<file path="config.mk">
export PLATFORM = ihp-sg13g2
export DESIGN_NAME = board_fetch_sched
export DESIGN_NICKNAME = d
export VERILOG_FILES = /design/src/rtl/chess_pkg.sv /design/src/rtl/board_ram.sv /design/src/rtl/board_fetch_sched.sv
export SDC_FILE = /design/constraint.sdc
export NUM_CORES = 1
export LEC_CHECK = 0
export BUFFER_PORTS_ARGS = -buffer_cell sg13g2_buf_4
export CORE_MARGIN = 20
export CORE_UTILIZATION = 56
export CTS_BUF_LIST = sg13g2_buf_16
export DETAILED_ROUTE_END_ITERATION = 12
export PLACE_DENSITY = 0.79
export REMOVE_ABC_BUFFERS = 1
export SYNTH_ARGS = -nofsm -noshare
export SYNTH_HDL_FRONTEND = slang
export SYNTH_SLANG_ARGS = --single-unit
export TNS_END_PERCENT = 50
</file>
<file path="constraint.sdc">
create_clock -name clk_65mhz -period 2.7 [get_ports clk_65mhz]
set_input_delay 0.27 -clock clk_65mhz [delete_from_list [all_inputs] [get_ports clk_65mhz]]
set_output_delay 0.27 -clock clk_65mhz [all_outputs]
set_load 0.05 [all_outputs]
</file>
<file path="src/rtl/chess_pkg.sv">
// Shared constants for the chess board store: piece encodings, raster
// geometry, the start position and the board fetch/move FSM states.
package chess_pkg;

   // Piece code is {colour[1:0], piece_onehot[5:0]}; an empty square has its own code.
   localparam logic [7:0] EMPTY    = 8'h7F;

   localparam logic [5:0] P_KING   = 6'b000001;
   localparam logic [5:0] P_QUEEN  = 6'b000010;
   localparam logic [5:0] P_ROOK   = 6'b000100;
   localparam logic [5:0] P_BISHOP = 6'b001000;
   localparam logic [5:0] P_KNIGHT = 6'b010000;
   localparam logic [5:0] P_PAWN   = 6'b100000;

   // Rows 0-1 (top of screen) hold one side, rows 6-7 the other.
   localparam logic [1:0] BLACK    = 2'b01;
   localparam logic [1:0] WHITE    = 2'b10;

   // Raster geometry: cell pitch, sprite inset, and fetch lead ahead of the sprite.
   localparam int GRID   = 60;
   localparam int MARGIN = 10;
   localparam int LEAD   = 2;

   localparam logic [10:0] GRID_H     = 11'(GRID);
   localparam logic [9:0]  GRID_V     = 10'(GRID);
   localparam logic [10:0] SLOT0_H    = 11'(MARGIN - LEAD);
   localparam logic [10:0] CELL_H_OFS = 11'(LEAD - 1);
   localparam logic [9:0]  CELL_V_OFS = 10'(MARGIN - 1);
   localparam logic [9:0]  ACTIVE_V   = 10'(8 * GRID);

   typedef enum logic [2:0] {
      ST_INIT,
      ST_IDLE,
      ST_MV_RD,
      ST_MV_CAP,
      ST_MV_WTO,
      ST_MV_WFR,
      ST_DONE,
      ST_ERR
   } fsm_state_t;

   // Start position (INIT_BOARD), indexed by square row*8+col.
   function automatic logic [7:0] init_board(input logic [5:0] sq);
      logic [5:0] back;
      logic [7:0] code;
      case (sq[2:0])
         3'd0, 3'd7: back = P_ROOK;
         3'd1, 3'd6: back = P_KNIGHT;
         3'd2, 3'd5: back = P_BISHOP;
         3'd3:       back = P_QUEEN;
         3'd4:       back = P_KING;
         default:    back = P_ROOK;
      endcase
      case (sq[5:3])
         3'd0:    code = {BLACK, back};
         3'd1:    code = {BLACK, P_PAWN};
         3'd6:    code = {WHITE, P_PAWN};
         3'd7:    code = {WHITE, back};
         default: code = EMPTY;
      endcase
      return code;
   endfunction

endpackage

</file>
<file path="src/rtl/board_ram.sv">
// 64x8 single-port synchronous board store; read data appears one cycle
// after the address. A write cycle returns the old contents.
module board_ram
   import chess_pkg::*;
(
   input  logic       clk_65mhz,
   input  logic       nrst,
   input  logic       we,
   input  logic [5:0] addr,
   input  logic [7:0] wdata,
   output logic [7:0] rdata
);

   logic [7:0] mem [64];

   // Storage array: written on demand, never reset (contents loaded by INIT).
   always_ff @(posedge clk_65mhz) begin
      if (we) begin
         mem[addr] <= wdata;
      end
   end

   // Registered read port.
   always_ff @(posedge clk_65mhz or negedge nrst) begin
      if (!nrst) begin
         rdata <= EMPTY;
      end else begin
         rdata <= mem[addr];
      end
   end

endmodule

</file>
<file path="src/rtl/board_fetch_sched.sv">
// Board store owner: prefetches each square's piece code ahead of the beam
// for the sprite renderer and shares the single RAM port with the
// init/move FSM. Render slots always win the port; the FSM waits a cycle.
module board_fetch_sched
   import chess_pkg::*;
(
   input  logic        clk_65mhz,
   input  logic        nrst,
   input  logic [10:0] hcount_in,
   input  logic [9:0]  vcount_in,
   input  logic        init_req_i,
   input  logic        mv_valid_i,
   output logic        mv_ready_o,
   input  logic [5:0]  mv_from_i,
   input  logic [5:0]  mv_to_i,
   output logic        mv_done_o,
   output logic        mv_err_o,
   output logic        init_done_o,
   output logic [7:0]  piece_sel_o,
   output logic [10:0] cell_x_o,
   output logic [9:0]  cell_y_o
);

   // Raster tracking: column slot position and row, kept incrementally.
   logic [3:0]  col;
   logic [10:0] slot_h;
   logic [2:0]  row;
   logic [9:0]  row_y;
   logic [9:0]  next_row_v;
   logic        slot;

   // Render pipeline stage between RAM read and output registers.
   logic        rd_pend;
   logic [10:0] pend_x;
   logic [9:0]  pend_y;

   // FSM state and datapath registers.
   fsm_state_t  state, state_next;
   logic [5:0]  init_addr, init_addr_next;
   logic [5:0]  mv_src, mv_src_next;
   logic [5:0]  mv_dst, mv_dst_next;
   logic [7:0]  cap_code, cap_code_next;
   logic        init_done_next;
   logic        done_next;
   logic        err_next;
   logic        stall;

   // FSM side of the RAM port.
   logic        fsm_we;
   logic [5:0]  fsm_addr;
   logic [7:0]  fsm_wdata;

   // Shared RAM port.
   logic        ram_we;
   logic [5:0]  ram_addr;
   logic [7:0]  ram_dout;

   // A slot fires once per visible cell, LEAD pixels before the sprite starts.
   assign slot = (vcount_in < ACTIVE_V) && !col[3] && (hcount_in == slot_h);

   // Port mux: a render slot takes the port; FSM writes are suppressed then.
   assign ram_addr = slot ? {row, col[2:0]} : fsm_addr;
   assign ram_we   = !slot && fsm_we;

   board_ram u_ram (
      .clk_65mhz (clk_65mhz),
      .nrst      (nrst),
      .we        (ram_we),
      .addr      (ram_addr),
      .wdata     (fsm_wdata),
      .rdata     (ram_dout)
   );

   // Column/row counters: restart each line and frame, step at slots / row boundaries.
   always_ff @(posedge clk_65mhz or negedge nrst) begin
      if (!nrst) begin
         col        <= 4'd0;
         slot_h     <= SLOT0_H;
         row        <= 3'd0;
         row_y      <= 10'd0;
         next_row_v <= GRID_V;
      end else if (hcount_in == 11'd0) begin
         col    <= 4'd0;
         slot_h <= SLOT0_H;
         if (vcount_in == 10'd0) begin
            row        <= 3'd0;
            row_y      <= 10'd0;
            next_row_v <= GRID_V;
         end else if (vcount_in == next_row_v) begin
            row        <= row + 3'd1;
            row_y      <= next_row_v;
            next_row_v <= next_row_v + GRID_V;
         end
      end else if (slot) begin
         col    <= col + 4'd1;
         slot_h <= slot_h + GRID_H;
      end
   end

   // Remember the cell origin of the read in flight until its data returns.
   always_ff @(posedge clk_65mhz or negedge nrst) begin
      if (!nrst) begin
         rd_pend <= 1'b0;
         pend_x  <= 11'd0;
         pend_y  <= 10'd0;
      end else begin
         rd_pend <= slot;
         if (slot) begin
            pend_x <= slot_h + CELL_H_OFS;
            pend_y <= row_y + CELL_V_OFS;
         end
      end
   end

   // Sprite outputs: load when read data arrives, hold to the next slot, blank while board invalid.
   always_ff @(posedge clk_65mhz or negedge nrst) begin
      if (!nrst) begin
         piece_sel_o <= EMPTY;
         cell_x_o    <= 11'd0;
         cell_y_o    <= 10'd0;
      end else if (rd_pend) begin
         piece_sel_o <= init_done_o ? ram_dout : EMPTY;
         cell_x_o    <= pend_x;
         cell_y_o    <= pend_y;
      end else if (!init_done_o) begin
         piece_sel_o <= EMPTY;
      end
   end

   // FSM next state, RAM requests and pulse outputs; a RAM-using state waits out a render slot.
   always_comb begin
      state_next     = state;
      init_addr_next = init_addr;
      mv_src_next    = mv_src;
      mv_dst_next    = mv_dst;
      cap_code_next  = cap_code;
      init_done_next = init_done_o;
      done_next      = 1'b0;
      err_next       = 1'b0;
      fsm_we         = 1'b0;
      fsm_addr       = 6'd0;
      fsm_wdata      = EMPTY;

      stall = slot && (state inside {ST_INIT, ST_MV_RD, ST_MV_WTO, ST_MV_WFR});

      if (stall) begin
         state_next = state;
      end else begin
         case (state)
            ST_INIT: begin
               fsm_we    = 1'b1;
               fsm_addr  = init_addr;
               fsm_wdata = init_board(init_addr);
               if (init_addr == 6'd63) begin
                  state_next     = ST_IDLE;
                  init_done_next = 1'b1;
               end else begin
                  init_addr_next = init_addr + 6'd1;
               end
            end
            ST_IDLE: begin
               if (init_req_i) begin
                  state_next     = ST_INIT;
                  init_addr_next = 6'd0;
                  init_done_next = 1'b0;
               end else if (mv_valid_i && mv_ready_o) begin
                  mv_src_next = mv_from_i;
                  mv_dst_next = mv_to_i;
                  if (mv_from_i == mv_to_i) begin
                     state_next = ST_DONE;
                     done_next  = 1'b1;
                  end else begin
                     state_next = ST_MV_RD;
                  end
               end else begin
                  state_next = ST_IDLE;
               end
            end
            ST_MV_RD: begin
               fsm_addr   = mv_src;
               state_next = ST_MV_CAP;
            end
            ST_MV_CAP: begin
               cap_code_next = ram_dout;
               if (ram_dout == EMPTY) begin
                  state_next = ST_ERR;
                  err_next   = 1'b1;
               end else begin
                  state_next = ST_MV_WTO;
               end
            end
            ST_MV_WTO: begin
               fsm_we     = 1'b1;
               fsm_addr   = mv_dst;
               fsm_wdata  = cap_code;
               state_next = ST_MV_WFR;
            end
            ST_MV_WFR: begin
               fsm_we     = 1'b1;
               fsm_addr   = mv_src;
               fsm_wdata  = EMPTY;
               state_next = ST_DONE;
               done_next  = 1'b1;
            end
            ST_DONE: begin
               state_next = ST_IDLE;
            end
            ST_ERR: begin
               state_next = ST_IDLE;
            end
            default: begin
               state_next     = ST_INIT;
               init_addr_next = 6'd0;
               init_done_next = 1'b0;
            end
         endcase
      end
   end

   // FSM state register and registered handshake/status outputs.
   always_ff @(posedge clk_65mhz or negedge nrst) begin
      if (!nrst) begin
         state       <= ST_INIT;
         init_addr   <= 6'd0;
         mv_src      <= 6'd0;
         mv_dst      <= 6'd0;
         cap_code    <= EMPTY;
         init_done_o <= 1'b0;
         mv_ready_o  <= 1'b0;
         mv_done_o   <= 1'b0;
         mv_err_o    <= 1'b0;
      end else begin
         state       <= state_next;
         init_addr   <= init_addr_next;
         mv_src      <= mv_src_next;
         mv_dst      <= mv_dst_next;
         cap_code    <= cap_code_next;
         init_done_o <= init_done_next;
         mv_ready_o  <= (state_next == ST_IDLE) && init_done_next;
         mv_done_o   <= done_next;
         mv_err_o    <= err_next;
      end
   end

endmodule
</file>
==> results of run 1 <==
## cell type report
cell class	count	area [um^2]	share of cell area
clock inverter	1	7.258	0.0001106
multi-input combinational	1584	21550	0.3284
tie	514	3730	0.05686
inverter	36	197.8	0.003014
clock buffer	97	4400	0.06706
timing repair buffer	473	4859	0.07406
sequential	630	30870	0.4705
## repair_timing
action	in CTS	in global routing
endpoints found under the setup margin	8	257
pin swaps	6	29
setup buffers	1	19
gates resized for setup	14	29
## logic make-up after synthesis
family | after synthesis
buffers and inverters | 330
AOI/OAI and AO/OA | 335
muxes | 671
other | 2
and+or+nand+nor | 531
xor gates and xnor gates | 47
DFF | 630
## through the flow
step                hold slack (ns)  instance area, um^2
detailed placement           0.2780                60820
finish                       0.1116                65610
floorplan                    0.2625                56240
CTS                         0.06045                65300
global placement             0.2743                60820
global route                0.07583                65610
## flip-flops by register name (all words and copies together), names as in the netlist, 3 cells and up
name and count:
row_y 8, pend_y 8, cell_x_o 10, init_addr 6, row 3, slot_h 9
next_row_v 8, cell_y_o 8, mv_src 6, state 3, mv_dst 6, cap_code 8
u_ram.rdata 8, piece_sel_o 8, pend_x 10, col 4, u_ram.mem 512
## layer usage
| layer | global-route usage | part of all wire |
|---|---|---|
| Metal5 | 0.001904 | 0.0054 |
| Metal4 | 0.008461 | 0.063 |
| Metal3 | 0.2068 | 0.45 |
| Metal2 | 0.2944 | 0.48 |
## worst max-delay path, stage by stage (launching register included)
cell             delay (ns)
sg13g2_dfrbpq_1        0.20
sg13g2_nor4_2          0.13
sg13g2_nand4_1         0.25
sg13g2_buf_2           0.16
sg13g2_or3_1           0.23
sg13g2_buf_8           0.12
sg13g2_buf_2           0.10
sg13g2_nand4_1         0.07
sg13g2_nand2_2         0.11
sg13g2_buf_4           0.11
sg13g2_buf_4           0.12
sg13g2_buf_2           0.12
sg13g2_a22oi_1         0.12
sg13g2_nand3_1         0.26
sg13g2_a22oi_1         0.21
sg13g2_and4_1          0.20
## worst paths after layout
| check | to | slack [ns] | cells after the start | from |
|---|---|---|---|---|
| min in group asynchronous | cell_y_o[5]$_DFFE_PN0P_ | 0.16 | 1 | nrst |
| min | init_addr[5]$_DFFE_PN0P_ | 0.11 | 2 | init_req_i |
| min reg2reg | row_y[6]$_DFFE_PN0P_ | 0.28 | 2 | row_y[6]$_DFFE_PN0P_ |
| max reg2reg | u_ram.rdata[6]$_DFF_PN1_ | 0.07 | 15 | col[3]$_DFFE_PN0P_ |
| max | u_ram.rdata[6]$_DFF_PN1_ | 0.07 | 15 | col[3]$_DFFE_PN0P_ |
| max in group asynchronous | u_ram.rdata[4]$_DFF_PN1_ | 1.75 | 4 | nrst |
## placed cells by master, fill, tap and decap left out, types with 35 or more instances in the layout
| cell type | instances |
|---|---|
| sg13g2_mux2_1 | 642 |
| sg13g2_dfrbpq_1 | 628 |
| sg13g2_tiehi | 512 |
| sg13g2_buf_1 | 251 |
| sg13g2_a22oi_1 | 160 |
| sg13g2_nand2_1 | 150 |
| sg13g2_buf_4 | 108 |
| sg13g2_buf_16 | 97 |
| sg13g2_buf_2 | 84 |
| sg13g2_nand3_1 | 75 |
| sg13g2_o21ai_1 | 65 |
| sg13g2_nor2_1 | 59 |
| sg13g2_a21oi_1 | 50 |
| sg13g2_nand4_1 | 43 |
| sg13g2_inv_1 | 35 |
## power groups by stage
stage	Combinational, uW	Clock [uW]	Sequential [uW]
global placement	9460	0	15600
finish	10100	7970	15600
detailed placement	9610	0	15700
floorplan	4880	0	15500
CTS	9770	7960	15600
global route	10700	8290	15700
==> metrics.txt, run 1 <==
CP Launch Type flop; PwrDens 513.9 nW/um^2; TritonCTS buffer count 96; Internal Dissipation 24160 uW; Worst Skew 0.01017 ns; minimum setup slack after placement -0.3619 ns; post-synth top area share 0.5527; Min Clock Period, post-route 2.633 ns; aggregate global routing overflow 0; number of setup violations in the final report 0; post-synthesis share of cell area spent on xor and xnor gates 0.01222; root buf cell sg13g2_buf_16; proportion of synthesized area in mux cells 0.2195; CTS HTree Levels 4; Worst-Skew Late Latency 0.34 ns; Min-Delay Path Class primary input to flop; first-pass GRT wire length 181700 um; Switch Pwr 9549 uW; critical-path maximum fanout 8; ys flop type sg13g2_dfrbpq_1; Rel. slew slack 0.6685; Vias 22178; n_diodes 0; area delta synth->final 17.47%; post-route insts no fill 3335; Metal2 layer wirelength in the final routing 59970 um; final-report hold violation count 0; maxcap violations 0; die footprint 126600 um^2; Hold-fix buffers, CTS 0; Ports 70; Worst Tran Pin Value 0.8313 ns; final setup margin 0.06655 ns; post-layout net count 3372; commonest cells in the synthesized netlist sg13g2_mux2_1 (646), sg13g2_dfrbpq_1 (630), sg13g2_a22oi_1 (160); starting density of the core 0.5714; wire length on Metal4 7874 um; relative contribution of sequential cells to total power 0.464; Worst Setup Path Type flop to flop; post-route total power 33720 uW; count of inserted tapcells 0; Max Slew Vio Count 0; final RePlAce weighted congestion 0.5349; clock-pin slew of the registers on the worst-case setup and hold paths 0.02 ns; row count 82; post-synthesis compound-gate area fraction 0.06438; outcome finished, violations left; Cells after Synth 2546; Post-Route WL 124500 um; RSZ-0062 raised after global routing yes; number of max-fanout violations in the final report 1; VDD IR max 12.56 mV; standard cell core area 97750 um^2; detailed placement HPWL 93370 um; number of detailed-routing iterations run before antenna repair 5; Total Routing Usage GR 0.1257; largest family of logic cells by synthesized area multiplexers; cell type with the largest total area after synthesis sg13g2_dfrbpq_1; Die Span X 355.8 um; placed insts 3217; Highest Clock Rate 379.7 MHz; maximum root-to-sink buffer count 3; post-layout utilization of the core 0.6712; part of the Yosys area used for sequential elements 0.5527; fillers 4224; Antenna Violating Nets Remaining 0; final worst-path cycle share 0.9754; violations in the final reports fanout limit; number of clock sinks seen by CTS 630; WL Metal3 55970 um; Mean Syn Cell Area 21.94 um^2; post-synthesis register bit count 630; number of port buffers 67; power share of the combinational group 0.300; Net Sw Frac 0.2832; largest cells by area after synthesis sg13g2_dfrbpq_1 (55%), sg13g2_mux2_1 (21%), sg13g2_a22oi_1 (3.1%), sg13g2_nand2_1 (2.0%), sg13g2_buf_4 (1.8%); count of yosys warnings during synthesis 1; Critical Path RT 2.91 ns; DRC violation count after routing 0; proportion of power drawn by the clock network 0.236; antenna violations before repair 0; Yosys cell types 43; Static Leak 2.513 uW; Crit. End Element flop; dominant cell by count in the synthesized netlist sg13g2_mux2_1; Cell Area, Synth 55850 um^2; number of vias per cell 6.650; detailed router's first-iteration violation count 1505; simple-gate share of the synthesized area 0.08792; fraction of layout cells with a size suffix above 1 0.1283; Die H 355.8 um; DR WL/cell 37.33 um; setup TNS after final layout 0 ns; data arrival time at the worst-slack endpoint 2.85 ns; pin count of the biggest net entering global routing 17; clock tree from TritonCTS built; vias in the first global route 22575
Note: power is estimated with default switching activity, not from simulation.
==> run 2, diff against run 1 <==
--- a/config.mk
+++ b/config.mk
@@ -10,9 +10,9 @@
 export CORE_UTILIZATION = 56
 export CTS_BUF_LIST = sg13g2_buf_16
 export DETAILED_ROUTE_END_ITERATION = 12
-export PLACE_DENSITY = 0.79
+export PLACE_DENSITY = 0.76
 export REMOVE_ABC_BUFFERS = 1
 export SYNTH_ARGS = -nofsm -noshare
 export SYNTH_HDL_FRONTEND = slang
 export SYNTH_SLANG_ARGS = --single-unit
-export TNS_END_PERCENT = 50
+export TNS_END_PERCENT = 100
==> metrics.txt, run 2 (synthesized netlist as in run 1, its figures left out) <==
die footprint 126600 um^2; Bufs and invs on worst path 3; CP Launch Type flop; number of max-fanout violations in the final report 1; slowest CP cell sg13g2_a221oi_1; count of inserted tapcells 0; Die H 355.8 um; minimum setup slack after placement -0.1768 ns; data arrival time at the worst-slack endpoint 2.87 ns; Highest Clock Rate 375.4 MHz; Worst Setup Path Type flop to flop; detailed placement HPWL 93340 um; Rel. slew slack 0.8082; root buf cell sg13g2_buf_16; vias in the first global route 22518; final worst-path cycle share 0.9866; row count 82; Max Slew Vio Count 0; final-report hold violation count 0; starting density of the core 0.5714; leading cell types in the layout, fill and taps excluded sg13g2_mux2_1 (643), sg13g2_dfrbpq_1 (626), sg13g2_tiehi (512), sg13g2_buf_1 (249), sg13g2_a22oi_1 (160); proportion of power drawn by the clock network 0.237; pin count of the biggest net entering global routing 17; Net Sw Frac 0.2816; largest register by flop count u_ram.mem; area delta synth->final 17.27%; flip-flop count of the largest register after layout 512; Vias 22332; post-route standard cell area excluding fillers 65490 um^2; Hold-fix buffers, CTS 0; RSZ-0062 raised after global routing yes; DR WL/cell 37.26 um; standard cell core area 97750 um^2; Total Routing Usage GR 0.1241; aggregate global routing overflow 0; PwrDens 513.1 nW/um^2; Critical Path RT 2.90 ns; DRC violation count after routing 0; Crit path largest cell delay 0.29 ns; number of vias per cell 6.720; violations in the final reports fanout limit; clock tree from TritonCTS built; post-layout net count 3360; largest registers u_ram.mem (512), cell_x_o (10), pend_x (10); CTS HTree Levels 4; Static Leak 2.499 uW; Crit. End Element flop; most common cell after layout, fill and taps aside sg13g2_mux2_1; CP most frequent cell sg13g2_a22oi_1; Worst-Skew Late Latency 0.34 ns; maximum root-to-sink buffer count 3; detailed router's first-iteration violation count 1584; Internal Dissipation 24140 uW; Worst Tran Pin Value 0.4808 ns; Antenna Violating Nets Remaining 0; power share of the combinational group 0.298; Min Clock Period, post-route 2.664 ns; Min Hold Slack 0.1047 ns; outcome finished, violations left; n_diodes 0; TritonCTS buffer count 96; relative contribution of sequential cells to total power 0.465; Worst Skew 0.006218 ns; dominant delay contributor by cell family on the critical path simple AND/OR/NAND/NOR gates; cell chain of the critical path buf_1, and2_1, a22oi_1, and2_2, a21o_2, buf_8, buf_2, mux2_1, a22oi_1, nand3_1, a221oi_1, and4_2; post-layout utilization of the core 0.6700; Post-Route WL 123800 um; number of port buffers 67; fraction of layout cells with a size suffix above 1 0.1255; maxcap violations 0; final setup margin 0.03623 ns; Switch Pwr 9463 uW; Min-Delay Path Class primary input to flop; placed instance area 60740 um^2; VDD IR max 11.46 mV; first-pass GRT wire length 180000 um; Die Span X 355.8 um; number of clock sinks seen by CTS 630; clock-pin slew of the registers on the worst-case setup and hold paths 0.02 ns; critical-path maximum fanout 8; final RePlAce weighted congestion 0.5436; number of detailed-routing iterations run before antenna repair 5; Ports 70; number of setup violations in the final report 0; antenna violations before repair 0
run 2: metrics by stage:
stage	total power, uW	instances	setup TNS (ns)
finish	33610	3323	0
global route	34640	3323	-0.1142
CTS	33290	3305	0
detailed placement	25320	3205	-6.838
global placement	25080	3205	-3.632
floorplan	20360	2764	-216.57
run 2: layout make-up:
| type | count | area (um^2) |
|---|---|---|
| Clock buffer | 97 | 4400 |
| Clock inverter | 1 | 7.258 |
| Fill cell | 4304 | 32250 |
| Inverter | 36 | 197.8 |
| Multi-Input combinational cell | 1584 | 21530 |
| Sequential cell | 630 | 30870 |
| Tie cell | 514 | 3730 |
| Timing Repair Buffer | 461 | 4757 |
run 2: power groups by stage:
stage | Sequential [uW] | Combinational [uW] | Clock [uW]
after global routing | 15700 | 10600 | 8290
after global placement | 15600 | 9440 | 0
final | 15600 | 10000 | 7970
after floorplan | 15500 | 4880 | 0
after CTS | 15600 | 9710 | 7970
after detailed placement | 15700 | 9610 | 0
run 2: worst register-to-register path, stage by stage, from the launching register on:
cell             delay, ns
sg13g2_dfrbpq_1       0.22
sg13g2_buf_1          0.17
sg13g2_and2_1         0.10
sg13g2_a22oi_1        0.24
sg13g2_and2_2         0.24
sg13g2_a21o_2         0.18
sg13g2_buf_8          0.11
sg13g2_buf_2          0.14
sg13g2_mux2_1         0.19
sg13g2_a22oi_1        0.13
sg13g2_nand3_1        0.24
sg13g2_a221oi_1       0.29
sg13g2_and4_2         0.28
run 2: timing repair:
| item | CTS | global route |
|---|---|---|
| setup endpoints to repair | 77 | 319 |
| pin swaps | 6 | 27 |
| hold endpoints to repair | 0 | 0 |
| gates resized for setup | 5 | 37 |
| setup buffers | 2 | 18 |
run 2: worst paths after layout:
kind / endpoint / from / slack, ns / depth (start not counted)
hold / removal: init_addr[5]$_DFFE_PN0P_ / init_req_i / 0.10 / 2
hold reg to reg: pend_y[3]$_DFFE_PN0P_ / pend_y[3]$_DFFE_PN0P_ / 0.28 / 2
setup / recovery: u_ram.rdata[4]$_DFF_PN1_ / state[1]$_DFF_PN0_ / 0.04 / 12
max in group asynchronous: init_addr[3]$_DFFE_PN0P_ / nrst / 1.79 / 4
setup reg to reg: u_ram.rdata[4]$_DFF_PN1_ / state[1]$_DFF_PN0_ / 0.04 / 12
min in group asynchronous: pend_y[9]$_DFFE_PN0P_ / nrst / 0.30 / 2
run 2: routing by layer:
layer / track usage / vias to the layer above / routed length [um] / part of all wire
Metal5: 0 / - / 263 / 0.0021
Metal4: 0.009457 / 37 / 7717 / 0.062
Metal3: 0.2064 / 969 / 56400 / 0.46
Metal2: 0.2893 / 10725 / 59450 / 0.48
Metal1: - / 10601 / - / -
==> run 3, diff against run 2 <==
==> constraint.sdc (replaced) <==
create_clock -name clk_65mhz -period 3 [get_ports clk_65mhz]
set_input_delay 0.3 -clock clk_65mhz [delete_from_list [all_inputs] [get_ports clk_65mhz]]
set_output_delay 0.3 -clock clk_65mhz [all_outputs]
set_load 0.05 [all_outputs]
==> metrics.txt, run 3 (synthesized netlist as in run 1, its figures left out) <==
outcome finished, violations left; violations in the final reports fanout limit; Highest Clock Rate 341.3 MHz; final-report hold violation count 0; Min-Delay Path Class primary input to async pin; number of detailed-routing iterations run before antenna repair 5; post-layout net count 3327; n_diodes 0; DRC violation count after routing 0; Worst Skew 0.03732 ns; Total Routing Usage GR 0.1244; WL Metal3 56030 um; final RePlAce weighted congestion 0.5524; VDD IR max 20.91 mV; root buf cell sg13g2_buf_16; Min Hold Slack 0.1707 ns; TritonCTS buffer count 96; number of clock sinks seen by CTS 630; Worst Tran Pin Value 0.5590 ns; starting density of the core 0.5714; most common cell after layout, fill and taps aside sg13g2_mux2_1; CP Launch Type flop; pin count of the biggest net entering global routing 17; Critical Path RT 3.22 ns; Die H 355.8 um; maximum root-to-sink buffer count 3; clock tree from TritonCTS built; largest register by flop count u_ram.mem; antenna violations before repair 0; Rel. slew slack 0.7771; end of the critical path u_ram.rdata[1]$_DFF_PN1_; number of port buffers 67; area delta synth->final 15.79%; Vias 22079; vias in the first global route 22453; Post-Route WL 123100 um; PwrDens 459.8 nW/um^2; critical-path maximum fanout 8; largest registers u_ram.mem (512), cell_x_o (10), pend_x (10); reg2reg end u_ram.rdata[1]$_DFF_PN1_; number of max-fanout violations in the final report 1; Metal2 layer wirelength in the final routing 58290 um; fraction of layout cells with a size suffix above 1 0.1012; Worst Setup Path Type flop to flop; final worst-path cycle share 0.9767; clock-pin slew of the registers on the worst-case setup and hold paths 0.02 ns; detailed router's first-iteration violation count 1718; Worst-Skew Late Latency 0.36 ns; data arrival time at the worst-slack endpoint 3.15 ns; Min Clock Period, post-route 2.930 ns; startpoint of the lowest-slack register-to-register path slot_h[3]$_DFFE_PN1P_; standard cell core area 97750 um^2; flip-flop count of the largest register after layout 512; row count 82; DR WL/cell 37.43 um; leading cell types in the layout, fill and taps excluded sg13g2_mux2_1 (643), sg13g2_dfrbpq_1 (630), sg13g2_tiehi (512), sg13g2_buf_1 (272), sg13g2_a22oi_1 (160); Crit. End Element flop; Static Leak 2.539 uW; start point of the critical path slot_h[3]$_DFFE_PN1P_; Antenna Violating Nets Remaining 0; post-layout utilization of the core 0.6616; CTS HTree Levels 4; detailed placement HPWL 92550 um; Die Span X 355.8 um; count of cells along the worst register-to-register path 12; wire length on Metal4 8190 um; Register-to-Register Setup Slack 0.07 ns; first-pass GRT wire length 179700 um; Ports 70; RSZ-0062 raised after global routing no; number of setup violations in the final report 0; Max Slew Vio Count 0; aggregate global routing overflow 0; die footprint 126600 um^2; maxcap violations 0; count of inserted tapcells 0; number of vias per cell 6.711
run 3: repair_timing:
action | 4_1_cts | 5_1_grt
endpoints found under the setup margin | 2 | 63
hold buffers | 0 | 13
endpoints found under the hold margin | 0 | 13
gates resized for setup | 3 | 7
pin swaps | 1 | 5
setup buffers | 0 | 5
run 3: where the power goes:
part | internal [uW] | switching (uW) | total (uW)
Combinational | 3110 | 5380 | 8490
Sequential | 13500 | 595 | 14100
Clock | 4700 | 2470 | 7170
Total | 21300 | 8440 | 29700
run 3: stage by stage:
step	cells	instance area [um^2]	TNS (ns)	worst slack, ns	power, uW
after CTS	3272	64400	0	0.02586	29490
after detailed placement	3174	59990	-0.2407	-0.1318	22350
after floorplan	2764	56240	-111.42	-1.080	18320
after global placement	3174	59990	-0.1088	-0.09375	22170
final	3290	64670	0	0.06991	29730
after global routing	3290	64670	0	0.008454	30620
run 3: worst min-delay path by stage:
| stage | startpoint | to | depth (start not counted) |
|---|---|---|---|
| floorplan | pend_y[6]$_DFFE_PN0P_ | pend_y[6]$_DFFE_PN0P_ | 2 |
| global placement | pend_y[5]$_DFFE_PN0P_ | pend_y[5]$_DFFE_PN0P_ | 2 |
| detailed placement | pend_x[0]$_DFFE_PN0P_ | pend_x[0]$_DFFE_PN0P_ | 1 |
| CTS | init_req_i | init_addr[5]$_DFFE_PN0P_ | 2 |
| global route | nrst | cell_x_o[5]$_DFFE_PN0P_ | 1 |
| finish | nrst | cell_x_o[5]$_DFFE_PN0P_ | 1 |
run 3: routing by layer:
layer / up-vias / global-route usage / part of all wire
Metal5: - / 0.0009924 / 0.0050
Metal4: 54 / 0.008328 / 0.067
Metal3: 1013 / 0.2059 / 0.46
Metal2: 10475 / 0.2910 / 0.47
Metal1: 10537 / - / -
run 3: area by class of cell:
cell class	count	area (um^2)
fill	4306	33080
sequential	630	30860
multi-input combinational	1584	21470
clock buffer	97	4400
timing repair buffer	428	3999
tie	514	3730
inverter	36	197.8
clock inverter	1	7.258
run 3: worst max-delay path: stages, from the launching register on:
cell,delay [ns]
sg13g2_dfrbpq_1,0.25
sg13g2_xor2_1,0.16
sg13g2_nand4_1,0.24
sg13g2_buf_2,0.20
sg13g2_nor3_2,0.21
sg13g2_buf_1,0.17
sg13g2_nor4_1,0.13
sg13g2_or2_2,0.32
sg13g2_buf_2,0.22
sg13g2_a22oi_1,0.13
sg13g2_nand4_1,0.32
sg13g2_a22oi_1,0.22
sg13g2_and4_1,0.25
